Note: the PDK is modified. The flow below ran on ASAP7 with modified .lib files, in which the cells' delays, pin capacitances and power were randomly rescaled. The results are therefore not those of the original ASAP7. The other PDK files (.lef, .gds, wire RC) are unchanged.

### src/rtl/block_issue_sequencer_if.sv
// rtl/block_issue_sequencer_if.sv - block input, instruction output and control signals of the issue sequencer
interface block_issue_sequencer_if #(
  parameter int ID_W = 7
);
  logic [127:0]    block_data_in;
  logic [ID_W-1:0] block_id_in;
  logic            block_valid_in;
  logic            block_ready_out;
  logic            flush_in;
  logic [31:0]     insn_out;
  logic            insn_valid_out;
  logic            insn_ready_in;
  logic [ID_W-1:0] insn_block_id_out;
  logic [1:0]      insn_slot_out;
  logic            insn_last_out;
  logic            block_done_out;
  logic [ID_W-1:0] block_done_id_out;
  logic            busy_out;

  modport master (
    output block_data_in, block_id_in, block_valid_in, flush_in, insn_ready_in,
    input  block_ready_out, insn_out, insn_valid_out, insn_block_id_out,
    input  insn_slot_out, insn_last_out, block_done_out, block_done_id_out, busy_out
  );

  modport slave (
    input  block_data_in, block_id_in, block_valid_in, flush_in, insn_ready_in,
    output block_ready_out, insn_out, insn_valid_out, insn_block_id_out,
    output insn_slot_out, insn_last_out, block_done_out, block_done_id_out, busy_out
  );
endinterface

### src/rtl/block_issue_sequencer.sv
// rtl/block_issue_sequencer.sv - buffers 4-instruction blocks and issues them one word per cycle
// Padding (all-zero) slots are skipped through a per-entry live mask; a done pulse marks each retired block.
module block_issue_sequencer #(
  parameter int ID_W  = 7,
  parameter int DEPTH = 2
) (
  input logic                    clk,
  input logic                    rst,
  block_issue_sequencer_if.slave bus
);
  localparam int AW = $clog2(DEPTH);

  typedef enum logic {IDLE, ISSUE} state_t;

  state_t          state_q, state_d;
  logic [127:0]    data_q [DEPTH];
  logic [ID_W-1:0] id_q   [DEPTH];
  logic [3:0]      mask_q [DEPTH];
  logic [AW:0]     rd_ptr_q, wr_ptr_q;
  logic            done_q;
  logic [ID_W-1:0] done_id_q;

  logic [AW-1:0]   rd_idx, wr_idx;
  logic            empty, full, one_left;
  logic [3:0]      head_mask, slot_oh;
  logic [127:0]    head_data;
  logic [ID_W-1:0] head_id;
  logic [1:0]      slot;
  logic [31:0]     cur_word;
  logic            is_last, issue_valid, fire, retire, push, ready_int;

  always_comb begin
    rd_idx    = rd_ptr_q[AW-1:0];
    wr_idx    = wr_ptr_q[AW-1:0];
    empty     = (rd_ptr_q == wr_ptr_q);
    full      = (rd_idx == wr_idx) && (rd_ptr_q[AW] != wr_ptr_q[AW]);
    one_left  = ((wr_ptr_q - rd_ptr_q) == (AW+1)'(1));
    head_mask = mask_q[rd_idx];
    head_data = data_q[rd_idx];
    head_id   = id_q[rd_idx];

    // Lowest live slot is next in program order.
    slot = 2'd0;
    for (int k = 3; k >= 0; k--) begin
      if (head_mask[k]) slot = 2'(k);
    end
    slot_oh = 4'b0001 << slot;

    case (slot)
      2'd0:    cur_word = head_data[127:96];
      2'd1:    cur_word = head_data[95:64];
      2'd2:    cur_word = head_data[63:32];
      default: cur_word = head_data[31:0];
    endcase

    is_last     = (head_mask != 4'd0) && ((head_mask & (head_mask - 4'd1)) == 4'd0);
    issue_valid = (state_q == ISSUE) && (head_mask != 4'd0);
    fire        = issue_valid && bus.insn_ready_in;
    // An empty-mask head retires without ever issuing.
    retire      = (state_q == ISSUE) && ((head_mask == 4'd0) || (fire && is_last));
    ready_int   = !full && !bus.flush_in;
    push        = bus.block_valid_in && ready_int;
  end

  always_comb begin
    state_d = state_q;
    case (state_q)
      IDLE:    if (push) state_d = ISSUE;
      ISSUE:   if (retire && one_left && !push) state_d = IDLE;
      default: state_d = IDLE;
    endcase
    if (bus.flush_in) state_d = IDLE;
  end

  always_ff @(posedge clk) begin
    if (rst) state_q <= IDLE;
    else     state_q <= state_d;
  end

  always_ff @(posedge clk) begin
    if (rst || bus.flush_in) begin
      rd_ptr_q  <= '0;
      wr_ptr_q  <= '0;
      done_q    <= 1'b0;
      done_id_q <= rst ? '0 : done_id_q;
    end else begin
      done_q <= retire;
      if (retire) begin
        done_id_q <= head_id;
        rd_ptr_q  <= rd_ptr_q + (AW+1)'(1);
      end
      if (push) wr_ptr_q <= wr_ptr_q + (AW+1)'(1);
    end
  end

  // Payload storage needs no reset: entries are only read while the FIFO holds them.
  always_ff @(posedge clk) begin
    if (!rst && !bus.flush_in) begin
      if (fire && !is_last) mask_q[rd_idx] <= head_mask & ~slot_oh;
      if (push) begin
        data_q[wr_idx] <= bus.block_data_in;
        id_q[wr_idx]   <= bus.block_id_in;
        mask_q[wr_idx] <= {bus.block_data_in[31:0]   != 32'h0,
                           bus.block_data_in[63:32]  != 32'h0,
                           bus.block_data_in[95:64]  != 32'h0,
                           bus.block_data_in[127:96] != 32'h0};
      end
    end
  end

  assign bus.block_ready_out   = ready_int;
  assign bus.insn_valid_out    = issue_valid;
  assign bus.insn_out          = issue_valid ? cur_word : 32'h0;
  assign bus.insn_slot_out     = issue_valid ? slot : 2'd0;
  assign bus.insn_block_id_out = issue_valid ? head_id : '0;
  assign bus.insn_last_out     = issue_valid && is_last;
  assign bus.block_done_out    = done_q;
  assign bus.block_done_id_out = done_id_q;
  assign bus.busy_out          = !empty;
endmodule

### src/flat_wrapper.sv
// flat-port wrapper written by rule: the top's interface ports become plain ports
module block_issue_sequencer_flat 
#(
  parameter int ID_W  = 7,
  parameter int DEPTH = 2
)
  (clk, rst, bus_block_data_in, bus_block_id_in, bus_block_valid_in, bus_flush_in, bus_insn_ready_in, bus_block_ready_out, bus_insn_out, bus_insn_valid_out, bus_insn_block_id_out, bus_insn_slot_out, bus_insn_last_out, bus_block_done_out, bus_block_done_id_out, bus_busy_out);
  block_issue_sequencer_if #(.ID_W(ID_W)) bus_i ();
  input logic clk;
  input logic rst;
  input wire logic [$bits(bus_i.block_data_in)-1:0] bus_block_data_in;
  input wire logic [$bits(bus_i.block_id_in)-1:0] bus_block_id_in;
  input wire logic [$bits(bus_i.block_valid_in)-1:0] bus_block_valid_in;
  input wire logic [$bits(bus_i.flush_in)-1:0] bus_flush_in;
  input wire logic [$bits(bus_i.insn_ready_in)-1:0] bus_insn_ready_in;
  output wire logic [$bits(bus_i.block_ready_out)-1:0] bus_block_ready_out;
  output wire logic [$bits(bus_i.insn_out)-1:0] bus_insn_out;
  output wire logic [$bits(bus_i.insn_valid_out)-1:0] bus_insn_valid_out;
  output wire logic [$bits(bus_i.insn_block_id_out)-1:0] bus_insn_block_id_out;
  output wire logic [$bits(bus_i.insn_slot_out)-1:0] bus_insn_slot_out;
  output wire logic [$bits(bus_i.insn_last_out)-1:0] bus_insn_last_out;
  output wire logic [$bits(bus_i.block_done_out)-1:0] bus_block_done_out;
  output wire logic [$bits(bus_i.block_done_id_out)-1:0] bus_block_done_id_out;
  output wire logic [$bits(bus_i.busy_out)-1:0] bus_busy_out;
  assign bus_i.block_data_in = bus_block_data_in;
  assign bus_i.block_id_in = bus_block_id_in;
  assign bus_i.block_valid_in = bus_block_valid_in;
  assign bus_i.flush_in = bus_flush_in;
  assign bus_i.insn_ready_in = bus_insn_ready_in;
  assign bus_block_ready_out = bus_i.block_ready_out;
  assign bus_insn_out = bus_i.insn_out;
  assign bus_insn_valid_out = bus_i.insn_valid_out;
  assign bus_insn_block_id_out = bus_i.insn_block_id_out;
  assign bus_insn_slot_out = bus_i.insn_slot_out;
  assign bus_insn_last_out = bus_i.insn_last_out;
  assign bus_block_done_out = bus_i.block_done_out;
  assign bus_block_done_id_out = bus_i.block_done_id_out;
  assign bus_busy_out = bus_i.busy_out;
  block_issue_sequencer #(.ID_W(ID_W), .DEPTH(DEPTH)) u_core (.clk(clk), .rst(rst), .bus(bus_i));
endmodule
### config.mk
export PLATFORM = asap7
export DESIGN_NAME = block_issue_sequencer_flat
export DESIGN_NICKNAME = d
export VERILOG_FILES = /design/src/rtl/block_issue_sequencer_if.sv /design/src/rtl/block_issue_sequencer.sv /design/src/flat_wrapper.sv
export SDC_FILE = /design/constraint.sdc
export NUM_CORES = 1
export LEC_CHECK = 0
export ABC_AREA = 1
export BC_NLDM_LIB_FILES = /design/modified/asap7sc7p5t_AO_RVT_FF_nldm_211120.lib /design/modified/asap7sc7p5t_INVBUF_RVT_FF_nldm_220122.lib /design/modified/asap7sc7p5t_OA_RVT_FF_nldm_211120.lib /design/modified/asap7sc7p5t_SIMPLE_RVT_FF_nldm_211120.lib /design/modified/asap7sc7p5t_SEQ_RVT_FF_nldm_220123.lib
export CAP_MARGIN = 10
export CORE_MARGIN = 1
export CORE_UTILIZATION = 60
export CORNER = BC
export DETAILED_ROUTE_END_ITERATION = 12
export DONT_BUFFER_PORTS = 1
export HOLD_SLACK_MARGIN = 6.0
export PLACE_DENSITY = 0.85
export SLEW_MARGIN = 20
export SYNTH_ARGS = -nofsm -noshare
export SYNTH_HDL_FRONTEND = slang
export SYNTH_SLANG_ARGS = --single-unit
### constraint.sdc
# times in ps, capacitances in fF
create_clock -name clk -period 520 [get_ports clk]
set_clock_uncertainty 10 [all_clocks]
set_input_delay 26 -clock clk [delete_from_list [all_inputs] [get_ports clk]]
set_output_delay 26 -clock clk [all_outputs]
set_load 3 [all_outputs]
### asap7_excerpts/config.mk
# Excerpt of asap7/config.mk
# A value set with ?= is a default, which the design's own settings replace.
export DONT_USE_CELLS          = *x1p*_ASAP7* *xp*_ASAP7*
export DONT_USE_CELLS          += SDF* ICG*
export IO_PLACER_H             ?= M4
export IO_PLACER_V             ?= M5
export MIN_ROUTING_LAYER       ?= M2
export MIN_CLK_ROUTING_LAYER   ?= M4
export MAX_ROUTING_LAYER       ?= M7
### asap7_excerpts/tech.lef
# Excerpt of asap7/lef/asap7_tech_1x_201209.lef
LAYER M1
  TYPE ROUTING ;
  DIRECTION VERTICAL ;
  PITCH 0.036 ;
  WIDTH 0.018 ;
END M1
LAYER M2
  TYPE ROUTING ;
  DIRECTION HORIZONTAL ;
  WIDTH 0.018 ;
  PITCH 0.045 0.036 ;
END M2
LAYER M3
  TYPE ROUTING ;
  DIRECTION VERTICAL ;
  PITCH 0.036 ;
  WIDTH 0.018 ;
END M3
LAYER M4
  TYPE ROUTING ;
  DIRECTION HORIZONTAL ;
  PITCH 0.048 ;
  WIDTH 0.024 ;
END M4
LAYER M5
  TYPE ROUTING ;
  DIRECTION VERTICAL ;
  PITCH 0.048 ;
  WIDTH 0.024 ;
END M5
LAYER M6
  TYPE ROUTING ;
  DIRECTION HORIZONTAL ;
  PITCH 0.064 ;
  WIDTH 0.032 ;
END M6
LAYER M7
  TYPE ROUTING ;
  DIRECTION VERTICAL ;
  PITCH 0.064 ;
  WIDTH 0.032 ;
  TYPE ROUTING ;
  DIRECTION VERTICAL ;
END M7
# Excerpt of asap7/lef/asap7sc7p5t_28_R_1x_220121a.lef
SITE asap7sc7p5t
  CLASS CORE ;
  SIZE 0.054 BY 0.270 ;
END asap7sc7p5t
### asap7_excerpts/setRC.tcl
# Excerpt of asap7/setRC.tcl
# kohm/um and fF/um, for estimates until the routed wires are extracted.
set_layer_rc -layer M2 -resistance 4.62311E-02 -capacitance 1.84542E-01
set_layer_rc -layer M3 -resistance 3.63251E-02 -capacitance 1.53955E-01
set_layer_rc -layer M4 -resistance 2.03083E-02 -capacitance 1.89434E-01
set_layer_rc -layer M5 -resistance 1.93005E-02 -capacitance 1.71593E-01
set_layer_rc -layer M6 -resistance 1.18619E-02 -capacitance 1.76146E-01
set_layer_rc -layer M7 -resistance 1.25311E-02 -capacitance 1.47030E-01
set_wire_rc -signal -resistance 3.23151E-02 -capacitance 1.73323E-01
set_wire_rc -clock -resistance 5.13971E-02 -capacitance 1.44549E-01
### asap7_excerpts/modified/cells.lib
/* modified .lib: these are not the original PDK's values */
/* Excerpt of the modified library that the flow read. It holds, for a selection of cell families,
   the type with the most instances after synthesis of the first run. Some cells of the worst setup
   path after synthesis of the first run are included. Some of that path's arcs have their delay
   table, with only the index points near the path's slews and loads. Where several tables fit an
   arc's edges, the slowest sets its delay; tables that set no delay on this path are left out. The
   other tables are samples, cut to their first index points. Units and nominal conditions, the same
   in each file, are given once. Other cells, attributes and tables are omitted. */
/* /design/modified/asap7sc7p5t_AO_RVT_FF_nldm_211120.lib (modified) */
library (asap7sc7p5t_AO_RVT_FF_nldm_211120) {
  delay_model : table_lookup;
  capacitive_load_unit (1,ff);
  leakage_power_unit : "1pW";
  time_unit : "1ps";
  voltage_unit : "1V";
  input_threshold_pct_fall : 50;
  input_threshold_pct_rise : 50;
  nom_voltage : 0.77;
  output_threshold_pct_fall : 50;
  output_threshold_pct_rise : 50;
  slew_lower_threshold_pct_fall : 10;
  slew_lower_threshold_pct_rise : 10;
  slew_upper_threshold_pct_fall : 90;
  slew_upper_threshold_pct_rise : 90;
  lu_table_template (delay_template_7x7_x1) {
    variable_1 : input_net_transition;
    variable_2 : total_output_net_capacitance;
  }
  power_lut_template (power_template_7x7_x1) {
    variable_1 : input_transition_time;
    variable_2 : total_output_net_capacitance;
  }
  cell (AO21x1_ASAP7_75t_R) {
    area : 0.08748;
    leakage_power () {
      value : 82.0151;
    }
    pin (Y) {
      direction : output;
      function : "(A1 * A2) + (B)";
      timing () {
        related_pin : "B";
        timing_sense : positive_unate;
        timing_type : combinational;
        when : "(!A1 * A2)";
        cell_rise (delay_template_7x7_x1) {
          index_1 ("5, 10, 20, 40");
          index_2 ("0.72, 1.44, 2.88, 5.76");
          values ( \
            "8.17097, 9.85738, 12.9525, 18.9764", \
            "9.34712, 11.0113, 14.1162, 20.141", \
            "11.0231, 12.7218, 15.8576, 21.9007", \
            "13.268, 14.9741, 18.1029, 24.1708" \
          );
        }
      }
      internal_power () {
        related_pin : "B";
        when : "(!A1 * !A2)";
        rise_power (power_template_7x7_x1) {
          index_1 ("5, 10, 20");
          index_2 ("0.72, 1.44, 2.88");
          values ( \
            "0.0996504, 0.104338, 0.108404", \
            "0.0948656, 0.0987232, 0.102931", \
            "0.092064, 0.0955608, 0.100005" \
          );
        }
      }
    }
    pin (A1) {
      direction : input;
      capacitance : 0.77501;
    }
    pin (A2) {
      direction : input;
      capacitance : 0.792716;
    }
    pin (B) {
      direction : input;
      capacitance : 0.793079;
    }
  }
}
/* /design/modified/asap7sc7p5t_INVBUF_RVT_FF_nldm_220122.lib (modified) */
library (asap7sc7p5t_INVBUF_RVT_FF_nldm_211120) {
  lu_table_template (delay_template_7x7_x1) {
    variable_1 : input_net_transition;
    variable_2 : total_output_net_capacitance;
  }
  cell (BUFx2_ASAP7_75t_R) {
    area : 0.0729;
    leakage_power () {
      value : 140.036;
    }
    pin (Y) {
      direction : output;
      function : "A";
      timing () {
        related_pin : "A";
        timing_sense : positive_unate;
        timing_type : combinational;
        cell_fall (delay_template_7x7_x1) {
          index_1 ("20, 40");
          index_2 ("1.44, 2.88, 5.76");
          values ( \
            "12.711, 14.2656, 16.9178", \
            "16.0392, 17.6843, 20.427" \
          );
        }
      }
    }
    pin (A) {
      direction : input;
      capacitance : 0.611665;
    }
  }
  cell (INVx1_ASAP7_75t_R) {
    area : 0.04374;
    leakage_power () {
      value : 30.3331;
    }
    pin (Y) {
      direction : output;
      function : "!A";
    }
    pin (A) {
      direction : input;
      capacitance : 0.731576;
    }
  }
  cell (INVx2_ASAP7_75t_R) {
    area : 0.05832;
    pin (Y) {
      direction : output;
      function : "!A";
      timing () {
        related_pin : "A";
        timing_sense : negative_unate;
        timing_type : combinational;
        cell_rise (delay_template_7x7_x1) {
          index_1 ("5, 10, 20");
          index_2 ("5.76, 11.52, 23.04");
          values ( \
            "11.6669, 19.9261, 36.4934", \
            "13.4401, 21.7607, 38.2833", \
            "17.2644, 25.5811, 42.0144" \
          );
        }
      }
    }
    pin (A) {
      direction : input;
      capacitance : 1.41288;
    }
  }
}
/* /design/modified/asap7sc7p5t_OA_RVT_FF_nldm_211120.lib (modified) */
library (asap7sc7p5t_OA_RVT_FF_nldm_211120) {
  lu_table_template (delay_template_7x7_x1) {
    variable_1 : input_net_transition;
    variable_2 : total_output_net_capacitance;
  }
  cell (OA21x2_ASAP7_75t_R) {
    area : 0.10206;
    leakage_power () {
      value : 169.302;
    }
    pin (Y) {
      direction : output;
      function : "(A1 * B) + (A2 * B)";
    }
    pin (A1) {
      direction : input;
      capacitance : 0.742028;
    }
    pin (A2) {
      direction : input;
      capacitance : 0.778188;
    }
    pin (B) {
      direction : input;
      capacitance : 0.763585;
    }
  }
  cell (OAI21x1_ASAP7_75t_R) {
    area : 0.11664;
    pin (Y) {
      direction : output;
      function : "(!A1 * !A2) + (!B)";
      timing () {
        related_pin : "B";
        timing_sense : negative_unate;
        timing_type : combinational;
        when : "(!A1 * A2)";
        cell_fall (delay_template_7x7_x1) {
          index_1 ("10, 20, 40");
          index_2 ("0.72, 1.44, 2.88");
          values ( \
            "5.13751, 6.18239, 8.11648", \
            "6.38216, 7.74767, 10.054", \
            "7.98943, 9.77216, 12.7757" \
          );
        }
      }
    }
    pin (A1) {
      direction : input;
      capacitance : 1.48705;
    }
    pin (A2) {
      direction : input;
      capacitance : 1.2947;
    }
    pin (B) {
      direction : input;
      capacitance : 1.65467;
    }
  }
}
/* /design/modified/asap7sc7p5t_SIMPLE_RVT_FF_nldm_211120.lib (modified) */
library (asap7sc7p5t_SIMPLE_RVT_FF_nldm_250407) {
  lu_table_template (delay_template_7x7) {
    variable_1 : input_net_transition;
    variable_2 : total_output_net_capacitance;
  }
  power_lut_template (power_template_7x7) {
    variable_1 : input_transition_time;
    variable_2 : total_output_net_capacitance;
  }
  cell (AND2x2_ASAP7_75t_R) {
    area : 0.08748;
    cell_leakage_power : 83.1644;
    leakage_power () {
      value : 83.1644;
    }
    pin (Y) {
      direction : output;
      function : "(A * B)";
      timing () {
        related_pin : "A";
        timing_sense : positive_unate;
        timing_type : combinational;
        cell_fall (delay_template_7x7) {
          index_1 ("10, 20");
          index_2 ("1.44, 2.88");
          values ( \
            "10.5535, 11.9975", \
            "12.682, 14.1268" \
          );
        }
      }
    }
    pin (A) {
      direction : input;
      capacitance : 0.542906;
    }
    pin (B) {
      direction : input;
      capacitance : 0.553931;
    }
  }
  cell (NAND2x1_ASAP7_75t_R) {
    area : 0.08748;
    cell_leakage_power : 67.9112;
    leakage_power () {
      value : 67.9112;
    }
    pin (Y) {
      direction : output;
      function : "(!A) + (!B)";
      timing () {
        related_pin : "A";
        timing_sense : negative_unate;
        timing_type : combinational;
        cell_rise (delay_template_7x7) {
          index_1 ("10, 20, 40");
          index_2 ("0.72, 1.44, 2.88");
          values ( \
            "9.6758, 11.7504, 15.7866", \
            "12.6631, 15.1316, 19.3269", \
            "16.9873, 20.1598, 25.6261" \
          );
        }
      }
    }
    pin (A) {
      direction : input;
      capacitance : 0.917133;
    }
    pin (B) {
      direction : input;
      capacitance : 0.918467;
    }
  }
  cell (NOR2x1_ASAP7_75t_R) {
    area : 0.08748;
    cell_leakage_power : 55.0475;
    leakage_power () {
      value : 55.0475;
    }
    pin (Y) {
      direction : output;
      function : "(!A * !B)";
      internal_power () {
        related_pin : "B";
        rise_power (power_template_7x7) {
          index_1 ("5, 10");
          index_2 ("0.72, 1.44");
          values ( \
            "0.448738, 0.459109", \
            "0.437208, 0.445808" \
          );
        }
      }
    }
    pin (A) {
      direction : input;
      capacitance : 1.02407;
    }
    pin (B) {
      direction : input;
      capacitance : 1.03794;
    }
  }
  cell (NOR2x2_ASAP7_75t_R) {
    area : 0.1458;
    pin (Y) {
      direction : output;
      function : "(!A * !B)";
      timing () {
        related_pin : "B";
        timing_sense : negative_unate;
        timing_type : combinational;
        cell_fall (delay_template_7x7) {
          index_1 ("10, 20, 40");
          index_2 ("5.76, 11.52, 23.04");
          values ( \
            "14.7457, 22.6722, 38.306", \
            "18.2663, 26.3076, 41.9948", \
            "23.3542, 33.3194, 49.4347" \
          );
        }
      }
    }
    pin (A) {
      direction : input;
      capacitance : 1.98181;
    }
    pin (B) {
      direction : input;
      capacitance : 2.09299;
    }
  }
  cell (OR4x1_ASAP7_75t_R) {
    area : 0.10206;
    cell_leakage_power : 101.069;
    leakage_power () {
      value : 101.069;
    }
    pin (Y) {
      direction : output;
      function : "(A) + (B) + (C) + (D)";
      timing () {
        related_pin : "A";
        timing_sense : positive_unate;
        timing_type : combinational;
        cell_rise (delay_template_7x7) {
          index_1 ("5, 10, 20");
          index_2 ("0.72, 1.44");
          values ( \
            "8.65943, 10.4474", \
            "9.89671, 11.6868", \
            "11.6023, 13.428" \
          );
        }
      }
    }
    pin (A) {
      direction : input;
      capacitance : 0.683207;
    }
    pin (B) {
      direction : input;
      capacitance : 0.638191;
    }
    pin (C) {
      direction : input;
      capacitance : 0.636827;
    }
    pin (D) {
      direction : input;
      capacitance : 0.655661;
    }
  }
  cell (XOR2x2_ASAP7_75t_R) {
    area : 0.16038;
    cell_leakage_power : 154.566;
    leakage_power () {
      value : 154.566;
    }
    pin (Y) {
      direction : output;
      function : "(A * !B) + (!A * B)";
      timing () {
        related_pin : "A";
        timing_sense : non_unate;
        timing_type : combinational;
        cell_rise (delay_template_7x7) {
          index_1 ("5, 10, 20");
          index_2 ("1.44, 2.88, 5.76");
          values ( \
            "16.899, 18.7903, 22.0099", \
            "17.9725, 19.8668, 23.0857", \
            "19.8394, 21.7353, 24.9562" \
          );
        }
      }
    }
    pin (A) {
      direction : input;
      capacitance : 0.936076;
    }
    pin (B) {
      direction : input;
      capacitance : 1.01684;
    }
  }
}
/* /design/modified/asap7sc7p5t_SEQ_RVT_FF_nldm_220123.lib (modified) */
library (asap7sc7p5t_SEQ_RVT_FF_nldm_220123) {
  lu_table_template (delay_template_7x7) {
    variable_1 : input_net_transition;
    variable_2 : total_output_net_capacitance;
  }
  power_lut_template (passive_power_template_7x1) {
    variable_1 : input_transition_time;
  }
  cell (DFFHQNx1_ASAP7_75t_R) {
    area : 0.2916;
    leakage_power () {
      value : 120.558;
    }
    pin (QN) {
      direction : output;
      function : "IQN";
      timing () {
        related_pin : "CLK";
        timing_sense : non_unate;
        timing_type : rising_edge;
        cell_fall (delay_template_7x7) {
          index_1 ("5, 10, 20");
          index_2 ("2.88, 5.76");
          values ( \
            "40.3185, 48.9127", \
            "41.8021, 50.3954", \
            "44.4308, 53.0268" \
          );
        }
      }
    }
    pin (CLK) {
      direction : input;
      capacitance : 0.438488;
      internal_power () {
        when : "(!D * !QN)";
        fall_power (passive_power_template_7x1) {
          index_1 ("5, 10");
          values ( \
            "0.956219, 0.9485" \
          );
        }
      }
    }
    pin (D) {
      direction : input;
      capacitance : 0.521934;
    }
    ff (IQN,IQNN) {
      clocked_on : "CLK";
      next_state : "!D";
    }
  }
}
The following results are with the modified .lib, not the original.
-- Word-level counts from Yosys, hierarchy flattened
Memories as Yosys holds them, arrays and structs flattened. A register that Yosys moved wholly into a read port is not among the register bits.
Cells that the tools add are included.
- input port bits: 140
- memories kept: 3
- latch bits: 0
- memory bits (read-only): 0
- RAM bits: 278
- bits in registers: 13
- memories (memory ; words ; bits a word ; rd ports ; clocked after Yosys merged registers in ; write ports ; RTL line ; RTL):
    u_core.data_q ; 2 ; 128 ; 1 ; 1 ; 1 ; block_issue_sequencer.sv:16 ; logic [127:0] data_q [DEPTH];
    u_core.id_q ; 2 ; 7 ; 1 ; 1 ; 1 ; block_issue_sequencer.sv:17 ; logic [ID_W-1:0] id_q [DEPTH];
    u_core.mask_q ; 2 ; 4 ; 1 ; 1 ; 2 ; block_issue_sequencer.sv:18 ; logic [3:0] mask_q [DEPTH];
- multipliers: 0
- add/subtract/negate cells: 4
- shifts and indexed selects: 1
- magnitude comparators: 0
- bitwise gates (word level): 4
- divide/modulo/power cells: 0
- eq/ne operators: 7
- multiplexer cells: 25
- reductions and logical operators: 32
- operators with widths (kind ; count):
    nonzero test 32 bit ; 4
    case mux 32 bit (3 select lines) ; 1
    2-to-1 mux 32 bit ; 1
    2-to-1 mux 7 bit ; 4
    logical AND 1 bit ; 13
    2-to-1 mux 1 bit ; 13
    2-to-1 mux 2 bit ; 5
    bitwise AND 4 bit ; 2
    zero test 4 bit ; 2
    zero test 1 bit ; 6
    adder 2 x 1 -> 2 bit, second input constant ; 2
    == test 2 x 1 -> 1 bit, second input constant ; 2
    inverter 4 bit ; 1
    nonzero test 4 bit ; 1
    << shifter 1 x 2 -> 4 bit, first input constant ; 1
    subtractor 4 x 1 -> 4 bit, second input constant ; 1
    == test 2 bit ; 1
    == test 2 bit, second input constant ; 1
    zero test 2 bit ; 1
    logical OR 1 bit ; 2
    inequality test 2 bit, second input constant ; 1
    case mux 1 bit (2 select lines) ; 1
    AND reduction 2 bit ; 1
    nonzero test 2 bit ; 1
    other kinds (5) ; 5

-- Logic depth before layout (Yosys ltp)
Gate-level depths: netlist of the first run.
- depth after elaboration: 11
- gate-level depth with buffers: 11
- mapped depth without buffers: 9

-- Least setup slack after synthesis of the first run
Ideal clock, no wire load.
- path type: register -> output
- start point: memory u_core.mask_q[0][1]
- end point: output port bus_insn_out[11]
- buffers on the path: 1
- path slack: 312.0 ps
- arrival: 172.0 ps
- required time: 484.0 ps
- stages on the path, launching flop included: 10
- cell sequence: DFFHQNx1 NAND2x1 OAI21x1 INVx2 AND2x2 AO21x1 NOR2x2 BUFx2 AND2x2 OA21x2
- RTL lines (what ; RTL line ; RTL):
    start: declaration ; block_issue_sequencer.sv:18 ;
    end: declaration ; flat_wrapper.sv:17 ; output wire logic [$bits(bus_i.insn_out)-1:0] bus_insn_out;

-- Cells and area after synthesis of the first run, for the excerpt's cell types
- instances and area (library cell ; count ; area of all instances (um2)):
    AO21x1 ; 349 ; 30.531
    NOR2x1 ; 318 ; 27.819
    DFFHQNx1 ; 292 ; 85.147
    INVx1 ; 199 ; 8.704
    AND2x2 ; 197 ; 17.234
    BUFx2 ; 71 ; 5.176
    OA21x2 ; 43 ; 4.389
    OAI21x1 ; 35 ; 4.082
    NAND2x1 ; 16 ; 1.400
    OR4x1 ; 6 ; 0.612
    INVx2 ; 3 ; 0.175
    XOR2x2 ; 2 ; 0.321
    NOR2x2 ; 1 ; 0.146
    types not in the excerpt (19) ; 215 ; 23.911
    all cells ; 1747 ; 209.646

-- Slew, load and delay along the worst setup path after synthesis of the first run
Ideal clock, no wire load.
- path type: register -> output
- clock arrival at the launching flip-flop: 0.0 ps
- arcs (library cell ; arc ; edges ; input transition (ps) ; fanout ; load capacitance (fF) ; arc delay (ps) ; arrival at the output (ps)):
    DFFHQNx1 ; CLK->QN ; rise->fall ; 0.0 ; 4 ; 3.62 ; 41.0 ; 41.0
    NAND2x1 ; A->Y ; fall->rise ; 27.4 ; 1 ; 1.65 ; 17.7 ; 58.7
    OAI21x1 ; B->Y ; rise->fall ; 20.0 ; 2 ; 2.47 ; 9.4 ; 68.1
    INVx2 ; A->Y ; fall->rise ; 12.0 ; 10 ; 5.88 ; 14.4 ; 82.5
    AND2x2 ; A->Y ; rise->rise ; 21.4 ; 6 ; 7.67 ; 17.3 ; 99.8
    AO21x1 ; B->Y ; rise->rise ; 17.0 ; 2 ; 2.64 ; 14.8 ; 114.6
    NOR2x2 ; B->Y ; rise->fall ; 14.8 ; 10 ; 6.36 ; 17.3 ; 131.9
    BUFx2 ; A->Y ; fall->fall ; 23.7 ; 10 ; 5.32 ; 17.2 ; 149.1
    AND2x2 ; A->Y ; fall->fall ; 11.6 ; 1 ; 0.78 ; 10.2 ; 159.3
    OA21x2 ; A2->Y ; fall->fall ; 3.7 ; 1 ; 3.00 ; 12.7 ; 172.0
- arrival: 172.0 ps
- required time: 484.0 ps
- path slack: 312.0 ps

The following results are with the modified .lib, not the original.
==> summary.md, run 1 <==
| Metric | Value |
|---|---|
| Synth area leaders | DFFHQNx1, AO21x1, NOR2x1, AND2x2, INVx1 |
| Area of the multi-input gates | 106 µm² |
| Tightest Hold Check Type | in -> reg |
| Ys flop type | DFFHQNx1 |
| R2r endpoint | u_core.data_q[1][87] |
| # IOs | 193 |
| Max Root-Sink Buffers | 3 |
| Synth warnings | 1 |
| Post-detailed-placement half-perimeter wirelength | 3350 µm |
| Die X | 20.7 µm |
| Critical Path Start Type | flop |
| Register area | 85.2 µm² |
| Max Transition Viols Final | 0 |
| Slowest stage delay, CP | between 70 and 80 ps |
| Pre-antenna DRT Iters | 5 |
| Most frequent cells after synthesis | AO21x1, NOR2x1, DFFHQNx1 |
| Area Overhead vs Synth | 30.2% |
| GRT Total Usage | 14.0% |
| Req. time, crit path | roughly 480 ps |
| WL M3 | 3180 µm |
| H-tree depth | 1 |
| Leading area contributor after synthesis | DFFHQNx1 |
| Fill count | 1262 |
| Pwr dens | approximately 11000 mW/mm² |
| R2R setup slack | 171 ps |
| Final Hold Viols | 133 |
| CP Capture Type | output pin |
| Setup CP Type | reg -> out |
| Post-route ant nets | 0 |
| Antenna cells | 0 |
| Largest delay share family, worst path | flip-flops |
| Critical-path cell list | BUFx6f, BUFx6f, NOR2x1, AO21x1, AO221x1, OA21x2 |
| DP Cell Count | roughly 1800 |
| Worst hold stages | 3 |
| M4 wire len | 841 µm |
| Failing checks | hold timing |
| Post-layout minimum cycle time | 423 ps |
| Post-CTS Setup Inserts | 0 |
| Final GP Congestion | 0.617 |
| CP Data Arrival Time | 387 ps |
| Mapped cell area | 210 µm² |
| Worst Path Max Fanout | 121 |
| Clock sinks | 292 |
| Buf+Inv Stages, Crit Path | 2 |
| Die area | 428 µm² |
| Post-DP Area | 205 µm² |
| Vias in the first global route | 14600 |
| PortBufs | 0 |
| Largest net degree at the start of global routing | 122 |
| Synthesized Nets | 1887 |
| Via density | ~7.1 |
| Cell area after layout | 273 µm² |
| Fmax | around 2400 MHz |
| Synth top area share | 40.6% |
| Synth Area per Inst | between 0.1 and 0.15 µm² |
| Run status | finished, violations left |
| #FFs+latches synth | 292 |
| Synth async-reset ratio | 0% |
| Worst Reg-to-Reg Cells | 9 |
| Final setup fails | 0 |
| Final #Nets | 2638 |
| Hold Crit Endpoint | u_core.data_q[0][118] |
| RSZ-0062 raised after global routing | no |
| Setup TNS | 0 ps |
| Initial core utilization | 61.3% |
| Number of max-cap violations | 0 |
| Netlist cell types | 32 |
| CTS tree | built |
| Grt ovf | 0 |
| Clock Tree Root | BUFx4 |
| Global-route wire length before repair | ~7700 µm |
| Clock transition at the registers of the reported paths | roughly 9.0 ps |
| Die H | 20.7 µm |
| Core Area | 342 µm² |
| Critical path depth in cells | 6 |
| WL/cell | 2.32 µm |
| Min-delay src | bus_block_data_in[118] |
| Num CTS Buffers | 30 |
| Leakage | roughly 0.19 µW |
| Reg2Reg Launch Point | u_core.rd_ptr_q[0] |
| Crit path top cell by count | BUFx6f |
| Post-Layout Cell Count | ~2700 |
| Worst-Margin Slew | ~280 ps |
| Via count | 18900 |
| Peak supply drop | 3.98 mV |
| Remaining DRCs | 0 |
| Worst Hold Slack | -20.4 ps |
| Num rows | 68 |
| Syn Inst Count | 1747 |
| Worst-skew pair later-pin latency | 53 ps |
| Share of cells above drive strength 1 | 47.4% |
| Sequential area share after synthesis | 40.6% |
| Slowest cell on crit path | DFFHQNx3 |
| Most instantiated library cell after synthesis | AO21x1 |
| Fin crit share | 81.4% |
| DRT iter0 DRCs | 473 |
| M2 wire length | 1900 µm |
| Final Routed Wirelength | 6170 µm |
| Relative max-transition margin | 12.6% |
==> cell families after synthesis <==
family | count (synthesis) | share of synthesized area, %
DFF | 292 | 40.6
AOI/OAI and AO/OA | 523 | 24.1
and+or+nand+nor | 616 | 26.0
buffers and inverters | 312 | 8.93
xor gates and xnor gates | 4 | 0.320
==> area by class of cell <==
type | count | area share, %
tap | 136 | 1.45
clock inverter | 7 | 0.166
inverter | 203 | 3.31
timing repair buffer | 828 | 22.3
clock buffer | 48 | 2.85
sequential | 292 | 31.2
multi-input combinational | 1143 | 38.8
==> cells in the final DEF (no fill, tap or decap), types with 35 or more instances in the layout <==
master and count:
AND2x2 197, AND3x1 62, AO21x1 349, AO21x2 55, BUFx2 820, BUFx8 38, DFFHQNx1 291, INVx1 199
NOR2x1 317, OA21x2 43, OAI21x1 35
==> registers in the layout, indices dropped and copies added, names as in the netlist, named ones only <==
| register | count |
|---|---|
| u_core.state_q | 1 |
| u_core.rd_ptr_q | 2 |
| u_core.bus.block_done_out | 1 |
| u_core.id_q | 14 |
| u_core.wr_ptr_q | 2 |
| u_core.mask_q | 8 |
| u_core.bus.block_done_id_out | 7 |
| u_core.data_q | 256 |
==> worst max path at each step <==
| stage | to | slack, ps |
|---|---|---|
| after global routing | bus_insn_out[16] | 109 |
| after CTS | bus_insn_out[20] | 157 |
| final | bus_insn_out[16] | 97 |
| after detailed placement | u_core.data_q[0][71] | 200 |
| after global placement | u_core.data_q[0][70] | 199 |
| after floorplan | bus_insn_out[11] | 312 |
==> worst register-to-register path: stages, from the launching register on <==
cell      delay [ps]
DFFHQNx1          50
XOR2x1            19
OA21x2            18
AND3x4            14
NAND2x2           23
INVx6             42
BUFx6f           121
NOR2x1            22
AO21x2            12
BUFx2              9
==> through the flow <==
| stage | utilization, % | total power, µW | setup slack [ps] |
|---|---|---|---|
| final | 79.8 | 3040 | 96.7 |
| after global placement | 60.0 | 2200 | 199 |
| after global routing | 79.8 | 3090 | 109 |
| after CTS | 70.4 | 2900 | 157 |
| after detailed placement | 60.0 | 2210 | 200 |
| after floorplan | - | 2140 | 312 |
==> power breakdown <==
group	internal [µW]	switching (µW)
sequential	1490	121
combinational	430	413
clock	297	292
total	2220	827
==> repair_timing <==
action	in CTS	in global routing
hold buffers	371	444
gates resized for setup	0	0
endpoints found under the hold margin	292	270
==> layer usage <==
layer / vias up / part of all wire, % / GRT usage [%]
M1: 7138 / - / -
M2: 9814 / 31 / 32.0
M3: 1707 / 52 / 29.1
M4: 235 / 14 / 3.63
M5: 4 / 3.8 / 3.09
M6: 2 / 0 / 0
M7: - / 0.049 / 0
Power figures use the tool's default switching activity.
==> inputs of run 2 (changes only) <==
Settings changed: ABC_AREA 1 to 0.
Clock period 520 ps to 410 ps, I/O delays scaled along.
The following results are with the modified .lib, not the original.
==> run 2 against run 1 <==
Effect of this change: the run ends with hold timing, slew limit unresolved; combinational power up 14%; synthesized cell count shrank 13%; power is 20% higher; sequential power increased by 29%; non-clock buffer count down 97; cell count fell by 13%; hold slack lost 4.6 ps; register-to-register slack worse by 39 ps; critical path depth is 1 higher; via count shrank 9.4%.
==> summary.md, run 2 <==
| Metric | Value |
|---|---|
| Remaining DRCs | 0 |
| Leakage | 0.184 µW |
| Setup CP Type | reg -> out |
| Sequential area share after synthesis | 42.9% |
| Max Root-Sink Buffers | 3 |
| Most frequent cells in the layout | BUFx2, AO21x1, DFFHQNx1, NOR2x1, OA21x2 |
| Max Transition Viols Final | 31 |
| Largest registers | u_core.data_q (256), u_core.id_q (14), u_core.mask_q (8) |
| Worst Path Max Fanout | 43 |
| Number of max-cap violations | 0 |
| Run status | finished, violations left |
| Initial core utilization | 60.5% |
| Xor and xnor area share after synthesis | 0.411% |
| Post-route core utilization | 76.9% |
| CTS tree | built |
| Tightest Hold Check Type | in -> reg |
| PortBufs | 0 |
| Antenna cells | 0 |
| RSZ-0062 raised after global routing | no |
| #FFs+latches synth | 292 |
| Synth area leaders | DFFHQNx1, AO21x1, NOR2x1, OA21x2, NAND2x1 |
| Vias in the first global route | 13900 |
| Largest net degree at the start of global routing | 114 |
| GRT Total Usage | 13.8% |
| H-tree depth | 1 |
| Ys flop type | DFFHQNx1 |
| Max reg flops | 256 |
| Final #Nets | around 2300 |
| Synthesized Nets | 1664 |
| Worst-skew pair later-pin latency | around 52 ps |
| Most frequent cells after synthesis | AO21x1, DFFHQNx1, NOR2x1 |
| Final setup fails | 0 |
| Post-route ant nets | 0 |
| Post-layout minimum cycle time | 353 ps |
| Die X | 20.2 µm |
| WL/cell | 2.37 µm |
| Worst-Margin Slew | 335 ps |
| # IOs | 193 |
| Most common cell after layout, fill and taps aside | BUFx2 |
| Critical Path Start Type | flop |
| Synth warnings | 1 |
| Syn Inst Count | 1524 |
| CP Capture Type | output pin |
| Num CTS Buffers | 29 |
| Req. time, crit path | ~380 ps |
| Num rows | 67 |
| Post-DP Area | 194 µm² |
| Final Routed Wirelength | around 5500 µm |
| Synth Area per Inst | 0.130 µm² |
| Core Area | approximately 330 µm² |
| Synth top area share | 42.9% |
| Final Hold Viols | 234 |
| Global-route wire length before repair | just over 7000 µm |
| Largest family of logic cells by synthesized area | compound AO/OA/AOI/OAI gates |
| Area Overhead vs Synth | 27.1% |
| Via density | 7.37 |
| Clock Tree Root | BUFx4 |
| Via count | 17100 |
| Fill count | approximately 1400 |
| Fin crit share | 86.1% |
| DRT iter0 DRCs | between 500 and 600 |
| Final GP Congestion | 0.601 |
| Post-synthesis compound-gate area fraction | 27.3% |
| Peak supply drop | 4.70 mV |
| Fmax | 2830 MHz |
| Die H | 20.2 µm |
| Cell area after layout | around 250 µm² |
| Grt ovf | 0 |
| Clock sinks | 292 |
| Leading area contributor after synthesis | DFFHQNx1 |
| Adder-cell share of the synthesized area | 0.0661% |
| Synth async-reset ratio | 0% |
| Worst Hold Slack | -25.0 ps |
| Post-CTS Setup Inserts | 0 |
| Simple-Gate Fraction of Synth Area | between 20% and 30% |
| Clock transition at the registers of the reported paths | 9 ps |
| CP Data Arrival Time | 323 ps |
| Failing checks | hold timing, slew limit |
| Post-detailed-placement half-perimeter wirelength | between 3000 and 4000 µm |
| Share of cells above drive strength 1 | 46.1% |
| Largest Register | u_core.data_q |
| Pwr dens | 14500 mW/mm² |
| Pre-antenna DRT Iters | 4 |
| Most instantiated library cell after synthesis | AO21x1 |
| Mapped cell area | roughly 200 µm² |
| Setup TNS | 0 ps |
| Relative max-transition margin | -4.74% |
| Die area | 408 µm² |
| Netlist cell types | 40 |
[run 2: cell count changes in the layout (fill, tap and decap cells not counted), moves of 47 or more]
| cell | delta |
|---|---|
| AND2x2 | -137 |
| AND3x1 | -51 |
| BUFx2 | -92 |
| NOR2x1 | -47 |
| AO21x2 | -53 |
| INVx1 | -136 |
| OA21x2 | +60 |
| NAND2x1 | +57 |
[run 2: path summary, 6_finish.rpt]
| path | endpoint | depth (start not counted) | start | slack, ps |
|---|---|---|---|---|
| worst max-delay path | bus_insn_out[3] | 7 | flop | 57 |
| worst min-delay path | u_core.data_q[0][111] | 3 | bus_block_data_in[111] | -25 |
| worst max register to register | u_core.data_q[1][116] | 7 | u_core.wr_ptr_q[0] | 132 |
| worst min register to register | u_core.bus.block_done_id_out[0] | 1 | u_core.bus.block_done_id_out[0] | 23 |
[run 2: layout make-up]
class / instances / area [µm²] / area share, %
tap: 134 / 3.91 / 1.55
clock buffer: 46 / 6.30 / 2.50
clock inverter: 1 / 0.0729 / 0.0289
timing repair buffer: 731 / 54.1 / 21.5
sequential: 292 / 85.2 / 33.8
inverter: 65 / 2.89 / 1.14
multi-input combinational: 1054 / 99.9 / 39.6
[run 2: what timing repair did]
item | CTS | global route
hold buffers | 325 | 388
resized for setup | 0 | 0
endpoints found under the hold margin | 292 | 292
[run 2: cell families after synthesis]
logic type,count (synthesis)
AOI/OAI and AO/OA,549
and+or+nand+nor,499
DFF,292
buffers and inverters,178
xor gates and xnor gates,5
adders and majority gates,1
[run 2: power breakdown]
part	switching (µW)	total [µW]	internal [µW]
Combinational	440	960	520
Sequential	177	2080	1900
Clock	341	628	287
[run 2: routing by layer]
| metal | vias up | global-route usage (%) | routed length, µm |
|---|---|---|---|
| M1 | 6493 | - | - |
| M2 | 8961 | 28.8 | 1630 |
| M3 | 1448 | 29.9 | 2930 |
| M4 | 216 | 4.02 | 691 |
| M5 | 2 | 4.37 | 250 |
| M6 | 0 | 0 | 0 |
| M7 | - | 0 | 0 |
[run 2: per-stage QoR]
| step | hold slack [ps] | total power, µW | setup WS, ps | cells |
|---|---|---|---|---|
| floorplan | 11.2 | 2680 | 216 | 1524 |
| CTS | -41.7 | 3480 | 57.7 | 1935 |
| global route | -25.8 | 3730 | 48.8 | 2323 |
| global placement | 11.6 | 2730 | 118 | 1562 |
| detailed placement | 11.7 | 2740 | 114 | 1563 |
| finish | -25.0 | 3660 | 56.8 | 2323 |
[run 2: critical path: stages (launching register included)]
cell and delay [ps]:
DFFHQNx3 51, BUFx3 30, AND3x1 15, AO21x1 30, AO21x1 38, INVx2 54, BUFx3 23, OA21x2 15
==> inputs of run 3 (changes only) <==
--- a/constraint.sdc
+++ b/constraint.sdc
@@ -5,2 +5,2 @@
 set_output_delay 20.5 -clock clk [all_outputs]
-set_load 3 [all_outputs]
+set_load 2 [all_outputs]
The following results are with the modified .lib, not the original.
==> run 3 against run 2 <==
Effect of this change: the run ends with hold timing unresolved; flip-flop and latch count did not move; sequential power barely moved; via count rose by 0.74%; global-route usage rose by 0.56 points; first-iteration DRC count fell by 14%; utilization rose by 0.52 points; power rose by 1.8%; routed wire length rose by 3.7%; combinational power barely moved; hold slack got worse by 1.0 ps; worst setup slack got worse by 25 ps; critical path type unchanged.
==> summary.md, run 3 (synthesized netlist as in run 2, its figures left out) <==
| Metric | Value |
|---|---|
| Num rows | 67 |
| Failing checks | hold timing |
| Final GP Congestion | 0.642 |
| Power Total | between 3000 and 4000 µW |
| Crit path top cell by count | OA21x2 |
| Run status | finished, violations left |
| Pwr dens | approximately 15000 mW/mm² |
| Final Hold Viols | 244 |
| Net Sw Power | around 970 µW |
| Final Routed Wirelength | 5710 µm |
| Post-DP Area | slightly below 200 µm² |
| Setup CP Type | reg -> out |
| Fmax | 2650 MHz |
| Post-Layout Cell Count | between 2000 and 2500 |
| DRT iter0 DRCs | 446 |
| Remaining DRCs | 0 |
| Buf+Inv Stages, Crit Path | 2 |
| Via count | roughly 17000 |
| Leakage | roughly 0.19 µW |
| Worst-skew pair later-pin latency | 52 ps |
| Relative max-transition margin | about 45% |
| Num CTS Buffers | 29 |
| Clock Tree Root | BUFx4 |
| Fill count | 1296 |
| CTS tree | built |
| Cell area after layout | 254 µm² |
| Sequential Power Share | 55.7% |
| Max Root-Sink Buffers | 3 |
| Pre-antenna DRT Iters | 4 |
| Critical Path Start Type | flop |
| Via density | ~7.4 |
| Final setup fails | 0 |
| Worst-Margin Slew | 177 ps |
| Global-route wire length before repair | 7460 µm |
| Largest registers | u_core.data_q (256), u_core.id_q (14), u_core.mask_q (8) |
| Final #Nets | 2320 |
| Number of max-cap violations | 0 |
| Clock network power share | 18.6% |
| WL/cell | ~2.4 µm |
| Worst Hold Slack | -26.0 ps |
| Peak supply drop | 4.41 mV |
| Clock transition at the registers of the reported paths | 9 ps |
| Most common cell after layout, fill and taps aside | BUFx2 |
| Sw Ratio | a little over a quarter |
| Share of cells above drive strength 1 | 46.4% |
| CP Data Arrival Time | 347 ps |
| CP Capture Type | output pin |
| Post-detailed-placement half-perimeter wirelength | 3310 µm |
| Max Transition Viols Final | 0 |
| Die X | 20.2 µm |
| Int Power | between 2000 and 3000 µW |
| RSZ-0062 raised after global routing | no |
| Largest delay share family, worst path | compound AO/OA/AOI/OAI gates |
| Fin crit share | 92.1% |
| H-tree depth | 1 |
| Setup TNS | 0 ps |
| Post-layout minimum cycle time | ~380 ps |
| Vias in the first global route | 13800 |
| Post-route ant nets | 0 |
| DP Cell Count | 1568 |
| Die area | slightly above 400 µm² |
| Slowest stage delay, CP | 70 ps |
| Post_cts resized | 0 |
| Largest net degree at the start of global routing | 108 |
| PortBufs | 0 |
| Area Overhead vs Synth | 27.9% |
| Largest Register | u_core.data_q |
| Initial core utilization | 60.5% |
| Critical-path cell list | INVx3, OR3x1, BUFx3, AND2x2, OA21x2, AO32x1, OA21x2 |
| Combinational share of power | 25.7% |
| Worst Path Max Fanout | 32 |
| Core Area | 328 µm² |
| Max reg flops | 256 |
| # IOs | 193 |
| Clock sinks | 292 |
| Die H | just over 20 µm |
| GRT Total Usage | 14.4% |
| Slowest cell on crit path | DFFHQNx3 |
| Grt ovf | 0 |
| Req. time, crit path | ~380 ps |
| Tightest Hold Check Type | in -> reg |
| Most frequent cells in the layout | BUFx2, AO21x1, DFFHQNx1, NOR2x1, OA21x2 |
| Antenna cells | 0 |
[run 3: layout make-up]
| cell class | instances | area, µm² | area share (%) |
|---|---|---|---|
| Timing Repair Buffer | 738 | 54.7 | 21.5 |
| Sequential cell | 292 | 85.2 | 33.5 |
| Tap cell | 134 | 3.91 | 1.54 |
| Inverter | 65 | 2.89 | 1.14 |
| Clock inverter | 2 | 0.131 | 0.0517 |
| Multi-Input combinational cell | 1054 | 99.9 | 39.3 |
| Clock buffer | 52 | 7.41 | 2.92 |
[run 3: final timing paths]
kind / from / endpoint / slack, ps / cells after the start
worst max-delay path: flop / bus_insn_out[25] / 32 / 7
worst min-delay path: bus_block_data_in[50] / u_core.data_q[1][50] / -26 / 3
worst max register to register: u_core.wr_ptr_q[0] / u_core.data_q[0][120] / 133 / 7
worst min register to register: u_core.bus.block_done_id_out[6] / u_core.bus.block_done_id_out[6] / 24 / 1
[run 3: tightest hold or removal path, stage by stage]
cell,delay [ps]
BUFx2,9
AND2x2,9
AO21x1,9
[run 3: metal layers]
| metal | wire [µm] | vias to the layer above | track usage [%] |
|---|---|---|---|
| M2 | 1680 | 8966 | 29.2 |
| M4 | 774 | 254 | 4.88 |
| M6 | 15 | 4 | 0.139 |
| M1 | - | 6513 | - |
| M7 | 14 | - | 0.152 |
| M5 | 297 | 10 | 6.00 |
| M3 | 2930 | 1500 | 30.0 |
[run 3: power groups by stage]
| stage | registers [µW] | logic [µW] | clock network (µW) |
|---|---|---|---|
| floorplan | 2080 | 595 | 0 |
| global placement | 2100 | 632 | 0 |
| detailed placement | 2100 | 641 | 0 |
| CTS | 2070 | 792 | 680 |
| global route | 2090 | 990 | 715 |
| finish | 2080 | 959 | 694 |
[run 3: repair_timing]
| item | in CTS | in global routing |
|---|---|---|
| endpoints found under the hold margin | 292 | 292 |
| setup endpoints to repair | 0 | 0 |
| hold buffers | 325 | 390 |
| setup buffers | 0 | 0 |
[run 3: per-stage QoR]
step	setup WS (ps)	hold slack (ps)	util, %
global route	27.0	-28.1	77.4
global placement	105	11.6	59.1
floorplan	217	11.2	-
finish	32.2	-26.0	77.4
CTS	47.8	-42.3	68.7
detailed placement	103	11.7	59.2
